Note: the PDK is modified. The flow below ran on ASAP7 with modified .lib files, in which the cells' delays, pin capacitances and power were randomly rescaled. The results are therefore not those of the original ASAP7. The other PDK files (.lef, .gds, wire RC) are unchanged.

<file path="config.mk">
export PLATFORM = asap7
export DESIGN_NAME = tx_100g
export DESIGN_NICKNAME = d
export VERILOG_FILES = /design/src/rtl/tx_100g_pkg.sv /design/src/rtl/xgmii_term_mask.sv /design/src/rtl/tx_100g.sv
export SDC_FILE = /design/constraint.sdc
export NUM_CORES = 1
export LEC_CHECK = 0
export BC_NLDM_LIB_FILES = /design/modified/asap7sc7p5t_AO_RVT_FF_nldm_211120.lib /design/modified/asap7sc7p5t_INVBUF_RVT_FF_nldm_220122.lib /design/modified/asap7sc7p5t_OA_RVT_FF_nldm_211120.lib /design/modified/asap7sc7p5t_SIMPLE_RVT_FF_nldm_211120.lib /design/modified/asap7sc7p5t_SEQ_RVT_FF_nldm_220123.lib
export BUFFER_PORTS_ARGS = -buffer_cell BUFx2_ASAP7_75t_R
export CAP_MARGIN = 30
export CORE_ASPECT_RATIO = 0.6
export CORE_MARGIN = 1
export CORE_UTILIZATION = 38
export CORNER = BC
export CTS_CLUSTER_DIAMETER = 15
export DETAILED_ROUTE_END_ITERATION = 6
export PLACE_DENSITY = 0.59
export SYNTH_ARGS = -nofsm -noshare
export SYNTH_HDL_FRONTEND = slang
export SYNTH_SLANG_ARGS = --single-unit
export TNS_END_PERCENT = 1
</file>
<file path="constraint.sdc">
# times in ps, capacitances in fF
create_clock -name clk -period 2380 [get_ports clk]
set_input_delay 119 -clock clk [delete_from_list [all_inputs] [get_ports clk]]
set_output_delay 119 -clock clk [all_outputs]
set_load 3 [all_outputs]
</file>
<file path="src/rtl/tx_100g_pkg.sv">
// Shared XGMII character set, fixed lane patterns and transmit state encoding
// for the 100G transmit MAC.
package tx_100g_pkg;

  localparam logic [7:0] XG_IDLE     = 8'h07;
  localparam logic [7:0] XG_START    = 8'hFB;
  localparam logic [7:0] XG_PREAMBLE = 8'h55;
  localparam logic [7:0] XG_SFD      = 8'hD5;
  localparam logic [7:0] XG_TERM     = 8'hFD;
  localparam logic [7:0] XG_ERROR    = 8'hFE;
  localparam logic [7:0] XG_SEQ      = 8'h9C;

  // Lane byte 0 sits in bits [7:0]; remote fault is 9C,00,00,02,00,00,00,00 on the wire.
  localparam logic [63:0]  RF_LANE       = {32'h0000_0000, 8'h02, 8'h00, 8'h00, XG_SEQ};
  localparam logic [255:0] RF_WORD       = {4{RF_LANE}};
  localparam logic [31:0]  RF_CTRL       = 32'h0101_0101;
  localparam logic [63:0]  PREAMBLE_LANE = {XG_SFD, {6{XG_PREAMBLE}}, XG_START};
  localparam logic [255:0] IDLE_WORD     = {32{XG_IDLE}};
  localparam logic [255:0] ABORT_WORD    = {{30{XG_IDLE}}, XG_TERM, XG_ERROR};

  typedef enum logic [5:0] {
    ST_IDLE    = 6'b000001,
    ST_DATA    = 6'b000010,
    ST_TAIL    = 6'b000100,
    ST_IPG     = 6'b001000,
    ST_DISCARD = 6'b010000,
    ST_FAULT   = 6'b100000
  } tx_state_e;

  function automatic logic [255:0] expand_ctrl(input logic [31:0] m);
    logic [255:0] r;
    for (int i = 0; i < 32; i++) r[8*i +: 8] = {8{m[i]}};
    return r;
  endfunction

endpackage

</file>
<file path="src/rtl/xgmii_term_mask.sv">
// Terminate fill for a word ending at byte p: FD at p, 07 above it, zero below,
// with the matching ctrl mask.
module xgmii_term_mask
  import tx_100g_pkg::*;
(
  input  logic [4:0]   pos,
  output logic [255:0] fill,
  output logic [31:0]  ctrl_mask
);

  always_comb begin
    fill      = '0;
    ctrl_mask = '0;
    for (int i = 0; i < 32; i++) begin
      if (5'(i) == pos) begin
        fill[8*i +: 8] = XG_TERM;
        ctrl_mask[i]   = 1'b1;
      end else if (5'(i) > pos) begin
        fill[8*i +: 8] = XG_IDLE;
        ctrl_mask[i]   = 1'b1;
      end
    end
  end

endmodule

</file>
<file path="src/rtl/tx_100g.sv">
// 100G transmit MAC: frames FIFO words onto a 256-bit XGMII interface with
// preamble, terminate, inter-packet gap, abort and remote-fault signalling.
module tx_100g
  import tx_100g_pkg::*;
#(
  parameter int IPG_BYTES = 12
) (
  input  logic         clk,
  input  logic         reset,
  input  logic         link_ok,
  input  logic [255:0] in_data,
  input  logic         in_sof,
  input  logic         in_eof,
  input  logic [5:0]   in_nbytes,
  input  logic         in_valid,
  output logic         in_ready,
  output logic [255:0] tx_data,
  output logic [31:0]  tx_ctrl,
  output logic         frame_done,
  output logic         underrun_err,
  output logic         proto_err
);

  localparam logic [5:0] IPG_W = 6'(IPG_BYTES);

  tx_state_e    state;
  tx_state_e    frame_next;
  logic [63:0]  carry;
  logic [4:0]   tail_pos;
  logic [5:0]   n_eff;
  logic [4:0]   term_pos;
  logic [255:0] term_fill;
  logic [255:0] term_bytes;
  logic [31:0]  term_ctrl;
  logic [255:0] base_word;
  logic [255:0] tail_word;
  logic [255:0] frame_word;
  logic [31:0]  frame_ctrl;
  logic         frame_term;
  logic         accept;
  logic         is_start;

  assign in_ready = (state == ST_IDLE) || (state == ST_DATA) || (state == ST_DISCARD);
  assign accept   = in_valid & in_ready;
  assign is_start = (state == ST_IDLE);
  assign n_eff    = (in_nbytes == 6'd0 || in_nbytes > 6'd32) ? 6'd32 : in_nbytes;

  // 5-bit wrap is intentional: TAIL position is n-24 (n=32 wraps to 8), EOF position is 8+n for n<=23.
  assign term_pos = (state == ST_TAIL) ? tail_pos : n_eff[4:0] + 5'd8;

  xgmii_term_mask u_term (
    .pos       (term_pos),
    .fill      (term_fill),
    .ctrl_mask (term_ctrl)
  );

  assign term_bytes = expand_ctrl(term_ctrl);
  assign base_word  = {in_data[191:0], is_start ? PREAMBLE_LANE : carry};
  assign tail_word  = ({192'd0, carry} & ~term_bytes) | term_fill;

  always_comb begin
    frame_word = base_word;
    frame_ctrl = {31'd0, is_start};
    frame_term = 1'b0;
    frame_next = ST_DATA;
    if (in_eof) begin
      if (n_eff <= 6'd23) begin
        frame_word = (base_word & ~term_bytes) | term_fill;
        frame_ctrl = term_ctrl | {31'd0, is_start};
        frame_term = 1'b1;
        frame_next = ((6'd23 - n_eff) < IPG_W) ? ST_IPG : ST_IDLE;
      end else begin
        frame_next = ST_TAIL;
      end
    end
  end

  always_ff @(posedge clk or posedge reset) begin
    if (reset) begin
      state        <= ST_FAULT;
      carry        <= '0;
      tail_pos     <= '0;
      tx_data      <= IDLE_WORD;
      tx_ctrl      <= '1;
      frame_done   <= 1'b0;
      underrun_err <= 1'b0;
      proto_err    <= 1'b0;
    end else begin
      frame_done   <= 1'b0;
      underrun_err <= 1'b0;
      proto_err    <= 1'b0;
      tx_data      <= IDLE_WORD;
      tx_ctrl      <= '1;
      case (state)
        ST_IDLE: begin
          if (!link_ok) begin
            state <= ST_FAULT;
          end else if (accept && in_sof) begin
            tx_data    <= frame_word;
            tx_ctrl    <= frame_ctrl;
            frame_done <= frame_term;
            carry      <= in_data[255:192];
            tail_pos   <= n_eff[4:0] - 5'd24;
            state      <= frame_next;
          end else begin
            proto_err <= accept;
          end
        end
        ST_DATA: begin
          if (!link_ok || !in_valid) begin
            tx_data      <= ABORT_WORD;
            underrun_err <= 1'b1;
            carry        <= '0;
            state        <= link_ok ? ST_DISCARD : ST_FAULT;
          end else begin
            tx_data    <= frame_word;
            tx_ctrl    <= frame_ctrl;
            frame_done <= frame_term;
            carry      <= in_data[255:192];
            tail_pos   <= n_eff[4:0] - 5'd24;
            state      <= frame_next;
          end
        end
        ST_TAIL: begin
          tx_data    <= tail_word;
          tx_ctrl    <= term_ctrl;
          frame_done <= 1'b1;
          carry      <= '0;
          state      <= ST_IDLE;
        end
        ST_IPG: begin
          state <= link_ok ? ST_IDLE : ST_FAULT;
        end
        ST_DISCARD: begin
          if (accept && in_eof) state <= ST_IDLE;
        end
        ST_FAULT: begin
          if (link_ok) begin
            state <= ST_IDLE;
          end else begin
            tx_data <= RF_WORD;
            tx_ctrl <= RF_CTRL;
          end
        end
        default: state <= ST_FAULT;
      endcase
    end
  end

endmodule

</file>
<file path="asap7_excerpts/config.mk">
# Some lines of asap7/config.mk
# The design's config.mk overrides what is set with ?=.
export DONT_USE_CELLS          = *x1p*_ASAP7* *xp*_ASAP7*
export DONT_USE_CELLS          += SDF* ICG*
export MIN_ROUTING_LAYER       ?= M2
export MIN_CLK_ROUTING_LAYER   ?= M4
export MAX_ROUTING_LAYER       ?= M7
</file>
<file path="asap7_excerpts/tech.lef">
# Some lines of asap7/lef/asap7_tech_1x_201209.lef
LAYER M2
  TYPE ROUTING ;
  DIRECTION HORIZONTAL ;
  WIDTH 0.018 ;
  PITCH 0.045 0.036 ;
END M2
LAYER M3
  TYPE ROUTING ;
  DIRECTION VERTICAL ;
  PITCH 0.036 ;
  WIDTH 0.018 ;
END M3
LAYER M4
  TYPE ROUTING ;
  DIRECTION HORIZONTAL ;
  PITCH 0.048 ;
  WIDTH 0.024 ;
END M4
LAYER M5
  TYPE ROUTING ;
  DIRECTION VERTICAL ;
  PITCH 0.048 ;
  WIDTH 0.024 ;
END M5
LAYER M6
  TYPE ROUTING ;
  DIRECTION HORIZONTAL ;
  PITCH 0.064 ;
  WIDTH 0.032 ;
END M6
LAYER M7
  TYPE ROUTING ;
  DIRECTION VERTICAL ;
  PITCH 0.064 ;
  WIDTH 0.032 ;
  TYPE ROUTING ;
  DIRECTION VERTICAL ;
END M7
# Some lines of asap7/lef/asap7sc7p5t_28_R_1x_220121a.lef
SITE asap7sc7p5t
  CLASS CORE ;
  SIZE 0.054 BY 0.270 ;
END asap7sc7p5t
</file>
<file path="asap7_excerpts/setRC.tcl">
# Some lines of asap7/setRC.tcl
# Resistance in kohm and capacitance in fF, per um of wire. Final timing uses extracted values instead.
set_layer_rc -layer M2 -resistance 4.62311E-02 -capacitance 1.84542E-01
set_layer_rc -layer M3 -resistance 3.63251E-02 -capacitance 1.53955E-01
set_layer_rc -layer M4 -resistance 2.03083E-02 -capacitance 1.89434E-01
set_layer_rc -layer M5 -resistance 1.93005E-02 -capacitance 1.71593E-01
set_layer_rc -layer M6 -resistance 1.18619E-02 -capacitance 1.76146E-01
set_layer_rc -layer M7 -resistance 1.25311E-02 -capacitance 1.47030E-01
set_wire_rc -signal -resistance 3.23151E-02 -capacitance 1.73323E-01
set_wire_rc -clock -resistance 5.13971E-02 -capacitance 1.44549E-01
</file>
<file path="asap7_excerpts/modified/cells.lib">
/* Modified .lib (not the original ASAP7 values) */
/* An excerpt, not the whole library; the values are the modified ones that the flow read. It holds,
   for a selection of cell families, the type with the most instances after synthesis. It also
   covers part of the worst setup path after layout. Some of that path's arcs have their delay
   table, with only the index points near the path's slews and loads. Where several tables fit an
   arc's edges, the slowest sets its delay; tables that set no delay on this path are left out.
   Further tables are examples, with their first few index points only. Units and nominal
   conditions, the same in each file, are given once. Other cells, attributes and tables are
   omitted. */
/* /design/modified/asap7sc7p5t_AO_RVT_FF_nldm_211120.lib (modified) */
library (asap7sc7p5t_AO_RVT_FF_nldm_211120) {
  delay_model : table_lookup;
  capacitive_load_unit (1,ff);
  leakage_power_unit : "1pW";
  time_unit : "1ps";
  voltage_unit : "1V";
  nom_voltage : 0.77;
  lu_table_template (delay_template_7x7_x1) {
    variable_1 : input_net_transition;
    variable_2 : total_output_net_capacitance;
  }
  power_lut_template (power_template_7x7_x1) {
    variable_1 : input_transition_time;
    variable_2 : total_output_net_capacitance;
  }
  cell (AO21x1_ASAP7_75t_R) {
    area : 0.08748;
    leakage_power () {
      value : 157.469;
    }
    pin (Y) {
      direction : output;
      function : "(A1 * A2) + (B)";
      internal_power () {
        related_pin : "B";
        when : "(!A1 * !A2)";
        rise_power (power_template_7x7_x1) {
          index_1 ("5, 10");
          index_2 ("0.72, 1.44");
          values ( \
            "0.107124, 0.112164", \
            "0.101981, 0.106127" \
          );
        }
      }
    }
    pin (A1) {
      direction : input;
      capacitance : 0.427806;
      rise_capacitance : 0.427806;
      fall_capacitance : 0.422002;
    }
    pin (A2) {
      direction : input;
      capacitance : 0.437579;
      rise_capacitance : 0.437579;
      fall_capacitance : 0.437461;
    }
    pin (B) {
      direction : input;
      capacitance : 0.437779;
      rise_capacitance : 0.432504;
      fall_capacitance : 0.437779;
    }
  }
  cell (AO22x1_ASAP7_75t_R) {
    area : 0.13122;
    pin (Y) {
      direction : output;
      function : "(A1 * A2) + (B1 * B2)";
      timing () {
        related_pin : "B1";
        timing_sense : positive_unate;
        timing_type : combinational;
        when : "(!A1 * A2 * B2)";
        cell_rise (delay_template_7x7_x1) {
          index_1 ("10, 20, 40");
          index_2 ("0.72, 1.44");
          values ( \
            "21.035, 24.3401", \
            "23.274, 26.6004", \
            "26.5063, 29.9247" \
          );
        }
      }
    }
    pin (A1) {
      direction : input;
      capacitance : 0.286433;
      rise_capacitance : 0.286433;
      fall_capacitance : 0.286272;
    }
    pin (A2) {
      direction : input;
      capacitance : 0.311254;
      rise_capacitance : 0.307433;
      fall_capacitance : 0.311254;
    }
    pin (B1) {
      direction : input;
      capacitance : 0.303245;
      rise_capacitance : 0.303245;
      fall_capacitance : 0.299663;
    }
    pin (B2) {
      direction : input;
      capacitance : 0.321629;
      rise_capacitance : 0.321629;
      fall_capacitance : 0.321231;
    }
  }
  cell (AO32x1_ASAP7_75t_R) {
    area : 0.11664;
    pin (Y) {
      direction : output;
      function : "(A1 * A2 * A3) + (B1 * B2)";
      timing () {
        related_pin : "B1";
        timing_sense : positive_unate;
        timing_type : combinational;
        when : "(A1 * A2 * !A3 * B2)";
        cell_rise (delay_template_7x7_x1) {
          index_1 ("40, 80, 160, 320");
          index_2 ("0.72, 1.44");
          values ( \
            "33.1155, 36.8573", \
            "40.317, 44.2013", \
            "49.4117, 53.6959", \
            "60.3435, 65.2392" \
          );
        }
      }
    }
    pin (A1) {
      direction : input;
      capacitance : 0.383594;
      rise_capacitance : 0.380213;
      fall_capacitance : 0.383594;
    }
    pin (A2) {
      direction : input;
      capacitance : 0.324119;
      rise_capacitance : 0.324119;
      fall_capacitance : 0.321808;
    }
    pin (A3) {
      direction : input;
      capacitance : 0.357039;
      rise_capacitance : 0.357039;
      fall_capacitance : 0.354544;
    }
    pin (B1) {
      direction : input;
      capacitance : 0.335277;
      rise_capacitance : 0.33476;
      fall_capacitance : 0.335277;
    }
    pin (B2) {
      direction : input;
      capacitance : 0.305731;
      rise_capacitance : 0.305731;
      fall_capacitance : 0.302189;
    }
  }
}
/* /design/modified/asap7sc7p5t_INVBUF_RVT_FF_nldm_220122.lib (modified) */
library (asap7sc7p5t_INVBUF_RVT_FF_nldm_211120) {
  lu_table_template (delay_template_7x7_x1) {
    variable_1 : input_net_transition;
    variable_2 : total_output_net_capacitance;
  }
  power_lut_template (power_template_7x7_x1) {
    variable_1 : input_transition_time;
    variable_2 : total_output_net_capacitance;
  }
  cell (BUFx2_ASAP7_75t_R) {
    area : 0.0729;
    leakage_power () {
      value : 122.64;
    }
    pin (Y) {
      direction : output;
      function : "A";
      timing () {
        related_pin : "A";
        timing_sense : positive_unate;
        timing_type : combinational;
        cell_rise (delay_template_7x7_x1) {
          index_1 ("5, 10");
          index_2 ("1.44, 2.88, 5.76");
          values ( \
            "12.3197, 14.54, 18.477", \
            "13.8, 16.0146, 19.9541" \
          );
        }
      }
    }
    pin (A) {
      direction : input;
      capacitance : 0.490486;
      rise_capacitance : 0.490486;
      fall_capacitance : 0.4902;
    }
  }
  cell (INVx1_ASAP7_75t_R) {
    area : 0.04374;
    leakage_power () {
      value : 58.7092;
    }
    pin (Y) {
      direction : output;
      function : "!A";
      timing () {
        related_pin : "A";
        timing_sense : negative_unate;
        timing_type : combinational;
        cell_fall (delay_template_7x7_x1) {
          index_1 ("80, 160, 320");
          index_2 ("0.72, 1.44, 2.88, 5.76");
          values ( \
            "13.8113, 19.6647, 28.585, 42.396", \
            "16.7121, 24.5198, 36.4889, 54.554", \
            "18.9998, 29.4581, 45.5167, 70.19" \
          );
        }
      }
      internal_power () {
        related_pin : "A";
        rise_power (power_template_7x7_x1) {
          index_1 ("5, 10, 20");
          index_2 ("0.72, 1.44");
          values ( \
            "0.17797, 0.183293", \
            "0.171355, 0.174558", \
            "0.173665, 0.174917" \
          );
        }
      }
    }
    pin (A) {
      direction : input;
      capacitance : 0.642693;
      rise_capacitance : 0.642657;
      fall_capacitance : 0.642693;
    }
  }
}
/* /design/modified/asap7sc7p5t_OA_RVT_FF_nldm_211120.lib (modified) */
library (asap7sc7p5t_OA_RVT_FF_nldm_211120) {
  lu_table_template (delay_template_7x7_x1) {
    variable_1 : input_net_transition;
    variable_2 : total_output_net_capacitance;
  }
  cell (OAI21x1_ASAP7_75t_R) {
    area : 0.11664;
    leakage_power () {
      value : 220.695;
    }
    pin (Y) {
      direction : output;
      function : "(!A1 * !A2) + (!B)";
      timing () {
        related_pin : "A1";
        timing_sense : negative_unate;
        timing_type : combinational;
        cell_rise (delay_template_7x7_x1) {
          index_1 ("5, 10");
          index_2 ("0.72, 1.44, 2.88");
          values ( \
            "10.3688, 12.9745, 18.0159", \
            "12.4161, 14.9809, 20.0378" \
          );
        }
      }
    }
    pin (A1) {
      direction : input;
      capacitance : 0.842663;
      rise_capacitance : 0.842663;
      fall_capacitance : 0.832946;
    }
    pin (A2) {
      direction : input;
      capacitance : 0.733666;
      rise_capacitance : 0.732775;
      fall_capacitance : 0.733666;
    }
    pin (B) {
      direction : input;
      capacitance : 0.937645;
      rise_capacitance : 0.937224;
      fall_capacitance : 0.937645;
    }
  }
}
/* /design/modified/asap7sc7p5t_SIMPLE_RVT_FF_nldm_211120.lib (modified) */
library (asap7sc7p5t_SIMPLE_RVT_FF_nldm_250407) {
  lu_table_template (delay_template_7x7) {
    variable_1 : input_net_transition;
    variable_2 : total_output_net_capacitance;
  }
  cell (AND3x1_ASAP7_75t_R) {
    area : 0.08748;
    cell_leakage_power : 148.954;
    leakage_power () {
      value : 148.954;
    }
    pin (Y) {
      direction : output;
      function : "(A * B * C)";
      timing () {
        related_pin : "A";
        timing_sense : positive_unate;
        timing_type : combinational;
        cell_rise (delay_template_7x7) {
          index_1 ("5, 10, 20");
          index_2 ("0.72, 1.44");
          values ( \
            "13.1482, 15.2851", \
            "14.1964, 16.3214", \
            "16.2742, 18.4104" \
          );
        }
      }
    }
    pin (A) {
      direction : input;
      capacitance : 0.470392;
      rise_capacitance : 0.469744;
      fall_capacitance : 0.470392;
    }
    pin (B) {
      direction : input;
      capacitance : 0.440962;
      rise_capacitance : 0.440962;
      fall_capacitance : 0.432919;
    }
    pin (C) {
      direction : input;
      capacitance : 0.4647;
      rise_capacitance : 0.4647;
      fall_capacitance : 0.456104;
    }
  }
  cell (NAND2x1_ASAP7_75t_R) {
    area : 0.08748;
    cell_leakage_power : 118.297;
    leakage_power () {
      value : 118.297;
    }
    pin (Y) {
      direction : output;
      function : "(!A) + (!B)";
      timing () {
        related_pin : "A";
        timing_sense : negative_unate;
        timing_type : combinational;
        cell_rise (delay_template_7x7) {
          index_1 ("40, 80, 160");
          index_2 ("5.76, 11.52");
          values ( \
            "44.5417, 64.8189", \
            "59.7387, 83.5027", \
            "81.4312, 112.866" \
          );
        }
      }
    }
    pin (A) {
      direction : input;
      capacitance : 0.744496;
      rise_capacitance : 0.744496;
      fall_capacitance : 0.721264;
    }
    pin (B) {
      direction : input;
      capacitance : 0.745579;
      rise_capacitance : 0.744469;
      fall_capacitance : 0.745579;
    }
  }
  cell (NOR2x1_ASAP7_75t_R) {
    area : 0.08748;
    cell_leakage_power : 108.719;
    leakage_power () {
      value : 108.719;
    }
    pin (Y) {
      direction : output;
      function : "(!A * !B)";
      timing () {
        related_pin : "A";
        timing_sense : negative_unate;
        timing_type : combinational;
        cell_rise (delay_template_7x7) {
          index_1 ("5, 10");
          index_2 ("0.72, 1.44");
          values ( \
            "9.95342, 12.7246", \
            "11.7413, 14.6009" \
          );
        }
      }
    }
    pin (A) {
      direction : input;
      capacitance : 0.81708;
      rise_capacitance : 0.789563;
      fall_capacitance : 0.81708;
    }
    pin (B) {
      direction : input;
      capacitance : 0.828143;
      rise_capacitance : 0.828143;
      fall_capacitance : 0.826673;
    }
  }
  cell (OR2x2_ASAP7_75t_R) {
    area : 0.08748;
    cell_leakage_power : 183.694;
    leakage_power () {
      value : 183.694;
    }
    pin (Y) {
      direction : output;
      function : "(A) + (B)";
    }
    pin (A) {
      direction : input;
      capacitance : 0.488001;
      rise_capacitance : 0.477284;
      fall_capacitance : 0.488001;
    }
    pin (B) {
      direction : input;
      capacitance : 0.486236;
      rise_capacitance : 0.486236;
      fall_capacitance : 0.48575;
    }
  }
  cell (OR4x2_ASAP7_75t_R) {
    area : 0.11664;
    pin (Y) {
      direction : output;
      function : "(A) + (B) + (C) + (D)";
      timing () {
        related_pin : "A";
        timing_sense : positive_unate;
        timing_type : combinational;
        cell_fall (delay_template_7x7) {
          index_1 ("40, 80");
          index_2 ("11.52, 23.04, 46.08");
          values ( \
            "72.7029, 92.6109, 129.437", \
            "84.9367, 105.105, 142.071" \
          );
        }
      }
    }
    pin (A) {
      direction : input;
      capacitance : 0.55841;
      rise_capacitance : 0.55841;
      fall_capacitance : 0.557434;
    }
    pin (B) {
      direction : input;
      capacitance : 0.521875;
      rise_capacitance : 0.511932;
      fall_capacitance : 0.521875;
    }
    pin (C) {
      direction : input;
      capacitance : 0.519931;
      rise_capacitance : 0.509564;
      fall_capacitance : 0.519931;
    }
    pin (D) {
      direction : input;
      capacitance : 0.535258;
      rise_capacitance : 0.523611;
      fall_capacitance : 0.535258;
    }
  }
  cell (TIEHIx1_ASAP7_75t_R) {
    area : 0.04374;
    cell_leakage_power : 1.25403;
    leakage_power () {
      value : 1.25403;
    }
    pin (H) {
      direction : output;
      function : "1";
    }
  }
  cell (XOR2x2_ASAP7_75t_R) {
    area : 0.16038;
    cell_leakage_power : 269.701;
    leakage_power () {
      value : 269.701;
    }
    pin (Y) {
      direction : output;
      function : "(A * !B) + (!A * B)";
      timing () {
        related_pin : "A";
        timing_sense : non_unate;
        timing_type : combinational;
        cell_rise (delay_template_7x7) {
          index_1 ("5, 10");
          index_2 ("1.44, 2.88, 5.76");
          values ( \
            "34.0328, 37.8417, 44.3255", \
            "36.1946, 40.0096, 46.4921" \
          );
        }
      }
    }
    pin (A) {
      direction : input;
      capacitance : 0.707036;
      rise_capacitance : 0.65229;
      fall_capacitance : 0.707036;
    }
    pin (B) {
      direction : input;
      capacitance : 0.768035;
      rise_capacitance : 0.768035;
      fall_capacitance : 0.763392;
    }
  }
}
/* /design/modified/asap7sc7p5t_SEQ_RVT_FF_nldm_220123.lib (modified) */
library (asap7sc7p5t_SEQ_RVT_FF_nldm_220123) {
  lu_table_template (delay_template_7x7) {
    variable_1 : input_net_transition;
    variable_2 : total_output_net_capacitance;
  }
  power_lut_template (passive_power_template_7x1) {
    variable_1 : input_transition_time;
  }
  cell (DFFASRHQNx1_ASAP7_75t_R) {
    area : 0.37908;
    leakage_power () {
      value : 451.89;
    }
    pin (QN) {
      direction : output;
      function : "IQN";
      timing () {
        related_pin : "CLK";
        timing_sense : non_unate;
        timing_type : rising_edge;
        cell_rise (delay_template_7x7) {
          index_1 ("10, 20");
          index_2 ("11.52, 23.04, 46.08");
          values ( \
            "88.0712, 124.625, 196.875", \
            "91.2895, 127.844, 200.109" \
          );
        }
      }
    }
    pin (CLK) {
      direction : input;
      capacitance : 0.437742;
      rise_capacitance : 0.437742;
      fall_capacitance : 0.437573;
      internal_power () {
        when : "(!D * !RESETN * !SETN * !QN)";
        rise_power (passive_power_template_7x1) {
          index_1 ("5, 10");
          values ( \
            "0.297705, 0.293397" \
          );
        }
      }
    }
    pin (D) {
      direction : input;
      capacitance : 0.542383;
      rise_capacitance : 0.542383;
      fall_capacitance : 0.539845;
    }
    pin (RESETN) {
      direction : input;
      capacitance : 0.698531;
      rise_capacitance : 0.698531;
      fall_capacitance : 0.696264;
    }
    pin (SETN) {
      direction : input;
      capacitance : 1.01308;
      rise_capacitance : 1.01104;
      fall_capacitance : 1.01308;
    }
    ff (IQN,IQNN) {
      clear : "!SETN";
      clocked_on : "CLK";
      next_state : "!D";
      preset : "!RESETN";
    }
  }
}
</file>
# results with the modified .lib
Cells and area after synthesis, for the excerpt's cell types
{"cell": "INVx1", "count": 386, "total_area_um2": 16.884}
{"cell": "AO21x1", "count": 368, "total_area_um2": 32.193}
{"cell": "DFFASRHQNx1", "count": 366, "total_area_um2": 138.743}
{"cell": "BUFx2", "count": 150, "total_area_um2": 10.935}
{"cell": "AND3x1", "count": 102, "total_area_um2": 8.923}
{"cell": "OR2x2", "count": 59, "total_area_um2": 5.161}
{"cell": "NAND2x1", "count": 52, "total_area_um2": 4.549}
{"cell": "OAI21x1", "count": 42, "total_area_um2": 4.899}
{"cell": "AO32x1", "count": 30, "total_area_um2": 3.499}
{"cell": "NOR2x1", "count": 29, "total_area_um2": 2.537}
{"cell": "AO22x1", "count": 4, "total_area_um2": 0.525}
{"cell": "XOR2x2", "count": 3, "total_area_um2": 0.481}
{"cell": "TIEHIx1", "count": 1, "total_area_um2": 0.044}
{"cell": "types not in the excerpt (24)", "count": 280, "total_area_um2": 31.230}
{"cell": "all cells", "count": 1872, "total_area_um2": 260.603}

Cell delays on the worst setup path of the routed design
Extracted parasitics: loads include the wires, and delays are computed at the effective capacitance, not at the whole load.
{"block": "layout_path_start", "path_type": "flip-flop to flip-flop", "launch_clock_arrival_ps": 65.3}
{"cell": "DFFASRHQNx1", "arc": "CLK to QN", "edges": "rise to rise", "wire_delay_in_ps": 0.0, "input_transition_ps": 11.9, "fanout": 31, "output_load_fF": 18.43, "arc_delay_ps": 109.3}
{"cell": "INVx1", "arc": "A to Y", "edges": "rise to fall", "wire_delay_in_ps": 1.8, "input_transition_ps": 145.0, "fanout": 5, "output_load_fF": 2.76, "arc_delay_ps": 33.9}
{"cell": "OR4x2", "arc": "A to Y", "edges": "fall to fall", "wire_delay_in_ps": 0.1, "input_transition_ps": 47.6, "fanout": 54, "output_load_fF": 42.23, "arc_delay_ps": 112.9}
{"cell": "AO22x1", "arc": "B2 to Y", "edges": "fall to fall", "wire_delay_in_ps": 19.0, "input_transition_ps": 177.9, "fanout": 17, "output_load_fF": 11.48, "arc_delay_ps": 94.3}
{"cell": "NAND2x1", "arc": "A to Y", "edges": "fall to rise", "wire_delay_in_ps": 0.9, "input_transition_ps": 85.6, "fanout": 7, "output_load_fF": 6.83, "arc_delay_ps": 65.3}
{"cell": "AO32x1", "arc": "B1 to Y", "edges": "rise to rise", "wire_delay_in_ps": 0.5, "input_transition_ps": 82.4, "fanout": 1, "output_load_fF": 0.38, "arc_delay_ps": 38.8}
{"cell": "AO22x1", "arc": "B1 to Y", "edges": "rise to rise", "wire_delay_in_ps": 0.0, "input_transition_ps": 13.3, "fanout": 1, "output_load_fF": 0.78, "arc_delay_ps": 22.0}
{"block": "layout_capture", "arrival_time_ps": 564.3, "required_ps": 2430.1, "path_slack_ps": 1865.8}

# results with the modified .lib
==> summary.txt <==
Outcome
  – Status: completed

Critical path
  – FF-to-FF path depth: 6
  – Critical R2R Capture: tx_data[23]
  – Crit end category: register
  – RR Startpoint: state[1]
  – Reg2reg setup slack: around 1900 ps
  – Crit path max fanout: 54
  – CP startpoint: state[1]
  – Worst Setup EP: tx_data[23]
  – Setup CP Type: register to register
  – Critical Path Source Type: register
  – CP required: 2430 ps
  – CP Data Arrival Time: roughly 560 ps

Power and ir drop
  – Gate power share: 0.351
  – Sw frac: 0.352
  – Flop pwr share: 0.397
  – Clk network pwr share: 0.252
  – PwrDens: around 2100 nW/um^2
  – Leakage power: just over 0.3 uW
  – Sw power: 237 uW
  – Pint: about 430 uW
  – Worst vdd ir: between 0.7 and 0.8 mV

STA
  – Max-slew violations: 0
  – Final hold vios: 0
  – Sum Neg Setup Slack: 0 ps
  – Slew headroom: 0.214
  – Unrepaired setup endpoints after global routing: false
  – Worst Tran Pin Value: around 250 ps
  – Clock skew: 6.16 ps
  – Fin Hold WS: 42.4 ps
  – Share of the clock period used by the worst path: 0.216
  – Max Clock Freq: a little under 2 GHz
  – Min cycle time layout: around 500 ps
  – Setup violators final: 0

Synthesis
  – Mapped Area: 261 um^2
  – Primary FF master, synth: DFFASRHQNx1
  – Synth async-reset ratio: 1.00
  – Syn avg cell area: 0.139 um^2
  – Top cell type's share of synthesized area: 0.532
  – Post-synthesis adder-cell area fraction: 0
  – Gate Count Post-Synth: 1872
  – Synth top area cells: DFFASRHQNx1 (53%), AO21x1 (12%), INVx1 (6.5%)
  – Simple-gate share of the synthesized area: 0.145
  – Flops & latches, synth: 366
  – Yosys cell types: 37
  – Seq/Total Area, Yosys: 0.532
  – Syn. warnings: 1
  – Largest family of logic cells by synthesized area: compound AO/OA/AOI/OAI gates
  – Area fraction in compound gates after synthesis: 0.212
  – Xor-xnor portion of the synthesized cell area: 0.00185
  – Cell type with the largest total area after synthesis: DFFASRHQNx1

Floorplan
  – IO Pins: 560
  – Site row count: 74
  – Initial core utilization: 0.386
  – Core area: 674 um^2
  – DIE WIDTH: 35.8 um
  – Die height: 22.3 um
  – DIE AREA: 798 um^2

Final layout
  – Multi-input logic area: between 90 and 100 um^2
  – NumNets Final: 2945
  – Ant diodes: 0
  – Share of layout cells above drive strength 1: 0.291
  – # fillers: 3611
  – Post-layout util: 0.477
  – Synth-to-Final Area Change: 23.5%
  – Register area: 139 um^2

GRT
  – Vias in the first global route: 19100
  – First-pass GRT wire length: 12100 um
  – Largest net degree at the start of global routing: approximately 110
  – Total Routing Usage GR: 0.125
  – Total gr overflow: 0

Clocking
  – CTS resizes: 0
  – TritonCTS Buffers: 21
  – Postcts setup bufs: 0
  – Root Buffer: BUFx8
  – Maximum clock insertion buffer count: 3
  – CTS tree: built
  – Clock transition at path regs: 15 ps
  – Latest clock arrival within the worst-skew pair: 66 ps
  – TritonCTS Sinks: 366
  – Hold_buf cts: 0
  – CTS H-tree lvls: 1

Routing
  – Drt initial violations: ~660
  – DRT M2 WL: 3170 um
  – DRT Wirelength: about 8600 um
  – First-pass detailed-route iteration total: 4
  – Vias: 21400
  – Highest metal used: M6
  – DRC violations left: 0
  – Post-DR wirelength/cell: about 3 um
  – Routed wl M3: 3640 um
  – DRT antenna net count: 0
  – M4 WL post-DR: around 1300 um
  – Drt via density: roughly 7.4

Place
  – DP Wirelength: 6630 um
  – Port Buffers: roughly 560
  – Gpl congestion: 0.601

Flow run
  – Max_cap viols: 0

Min path
  – Worst min-delay path class: register to register
[through the flow]
stage | cells | total power, uW | worst slack (ps) | instance area (um^2)
after global routing | 2877 | 692 | 1856 | 322
after detailed placement | 2838 | 504 | 1889 | 313
after global placement | 2835 | 503 | 1896 | 312
after floorplan | 2237 | 438 | 1093 | 277
final | 2877 | 672 | 1866 | 322
after CTS | 2875 | 672 | 1887 | 321
[area by class of cell]
class	count	area share
tap	186	0.0169
timing repair buffer	572	0.134
clock inverter	9	0.00285
clock buffer	28	0.0226
tie	366	0.0497
inverter	386	0.0526
sequential	366	0.431
multi-input combinational	964	0.291
[worst min path at each step]
stage                     startpoint           to  slack [ps]  cells past startpoint
after CTS                  carry[45]  tx_data[45]          44                      1
after global placement      carry[7]   tx_data[7]          44                      1
final                      carry[43]  tx_data[43]          42                      1
after global routing       carry[43]  tx_data[43]          45                      1
after detailed placement   carry[32]  tx_data[32]          44                      1
after floorplan            carry[16]  tx_data[16]          43                      1
[layout by cell type (no fill, tap or decap), types with 5 or more instances in the layout]
master and instances:
OR2x2 59, AO221x1 17, AOI21x1 25, BUFx16f 22
AND3x1 102, BUFx3 7, NAND2x1 52, OAI21x1 42
AND5x1 18, DFFASRHQNx1 366, OR3x1 39, INVx3 5
BUFx4f 5, AO32x1 30, TIEHIx1 366, INVx1 385
AOI211x1 6, OA21x2 31, AO21x1 368, AND2x2 50
AND4x1 39, NOR2x1 28, OR4x1 9, OA211x2 11
BUFx2 560
[per-layer routing]
metal / global-route usage / up-vias
M7: 0 / -
M6: 0.00109 / 0
M5: 0.0446 / 16
M4: 0.0537 / 488
M3: 0.222 / 1999
M2: 0.301 / 11600
M1: - / 7318
[flip-flops by register name (all words and copies together), names as in the netlist]
| name | cells |
|---|---|
| tx_ctrl | 32 |
| underrun_err | 1 |
| tx_data | 256 |
| proto_err | 1 |
| state | 6 |
| frame_done | 1 |
| tail_pos | 5 |
| carry | 64 |
[Yosys cell counts (18+ instances only)]
| cell | count |
|---|---|
| INVx1 | 386 |
| AO21x1 | 368 |
| DFFASRHQNx1 | 366 |
| BUFx2 | 150 |
| AND3x1 | 102 |
| OR2x2 | 59 |
| NAND2x1 | 52 |
| AND2x2 | 50 |
| OAI21x1 | 42 |
| AND4x1 | 39 |
| OR3x1 | 39 |
| OA21x2 | 31 |
| AO32x1 | 30 |
| NOR2x1 | 29 |
| AOI21x1 | 25 |
| AND5x1 | 18 |
[logic make-up after synthesis]
| logic type | Yosys count |
|---|---|
| other | 1 |
| buffers and inverters | 541 |
| and+or+nand+nor | 408 |
| AOI/OAI and AO/OA | 553 |
| xor gates and xnor gates | 3 |
| DFF | 366 |
[worst max-delay path: stages (launching register included)]
cell and delay (ps):
DFFASRHQNx1 109, INVx1 34, OR4x2 113, AO22x1 94, NAND2x1 65, AO32x1 39
AO22x1 22
[power groups by stage]
stage / sequential [uW] / clock (uW) / combinational (uW)
floorplan: 266 / 0 / 172
global placement: 270 / 0 / 233
detailed placement: 270 / 0 / 234
CTS: 266 / 171 / 235
global route: 269 / 177 / 247
finish: 266 / 170 / 236
(Power assumes the default switching activity.)
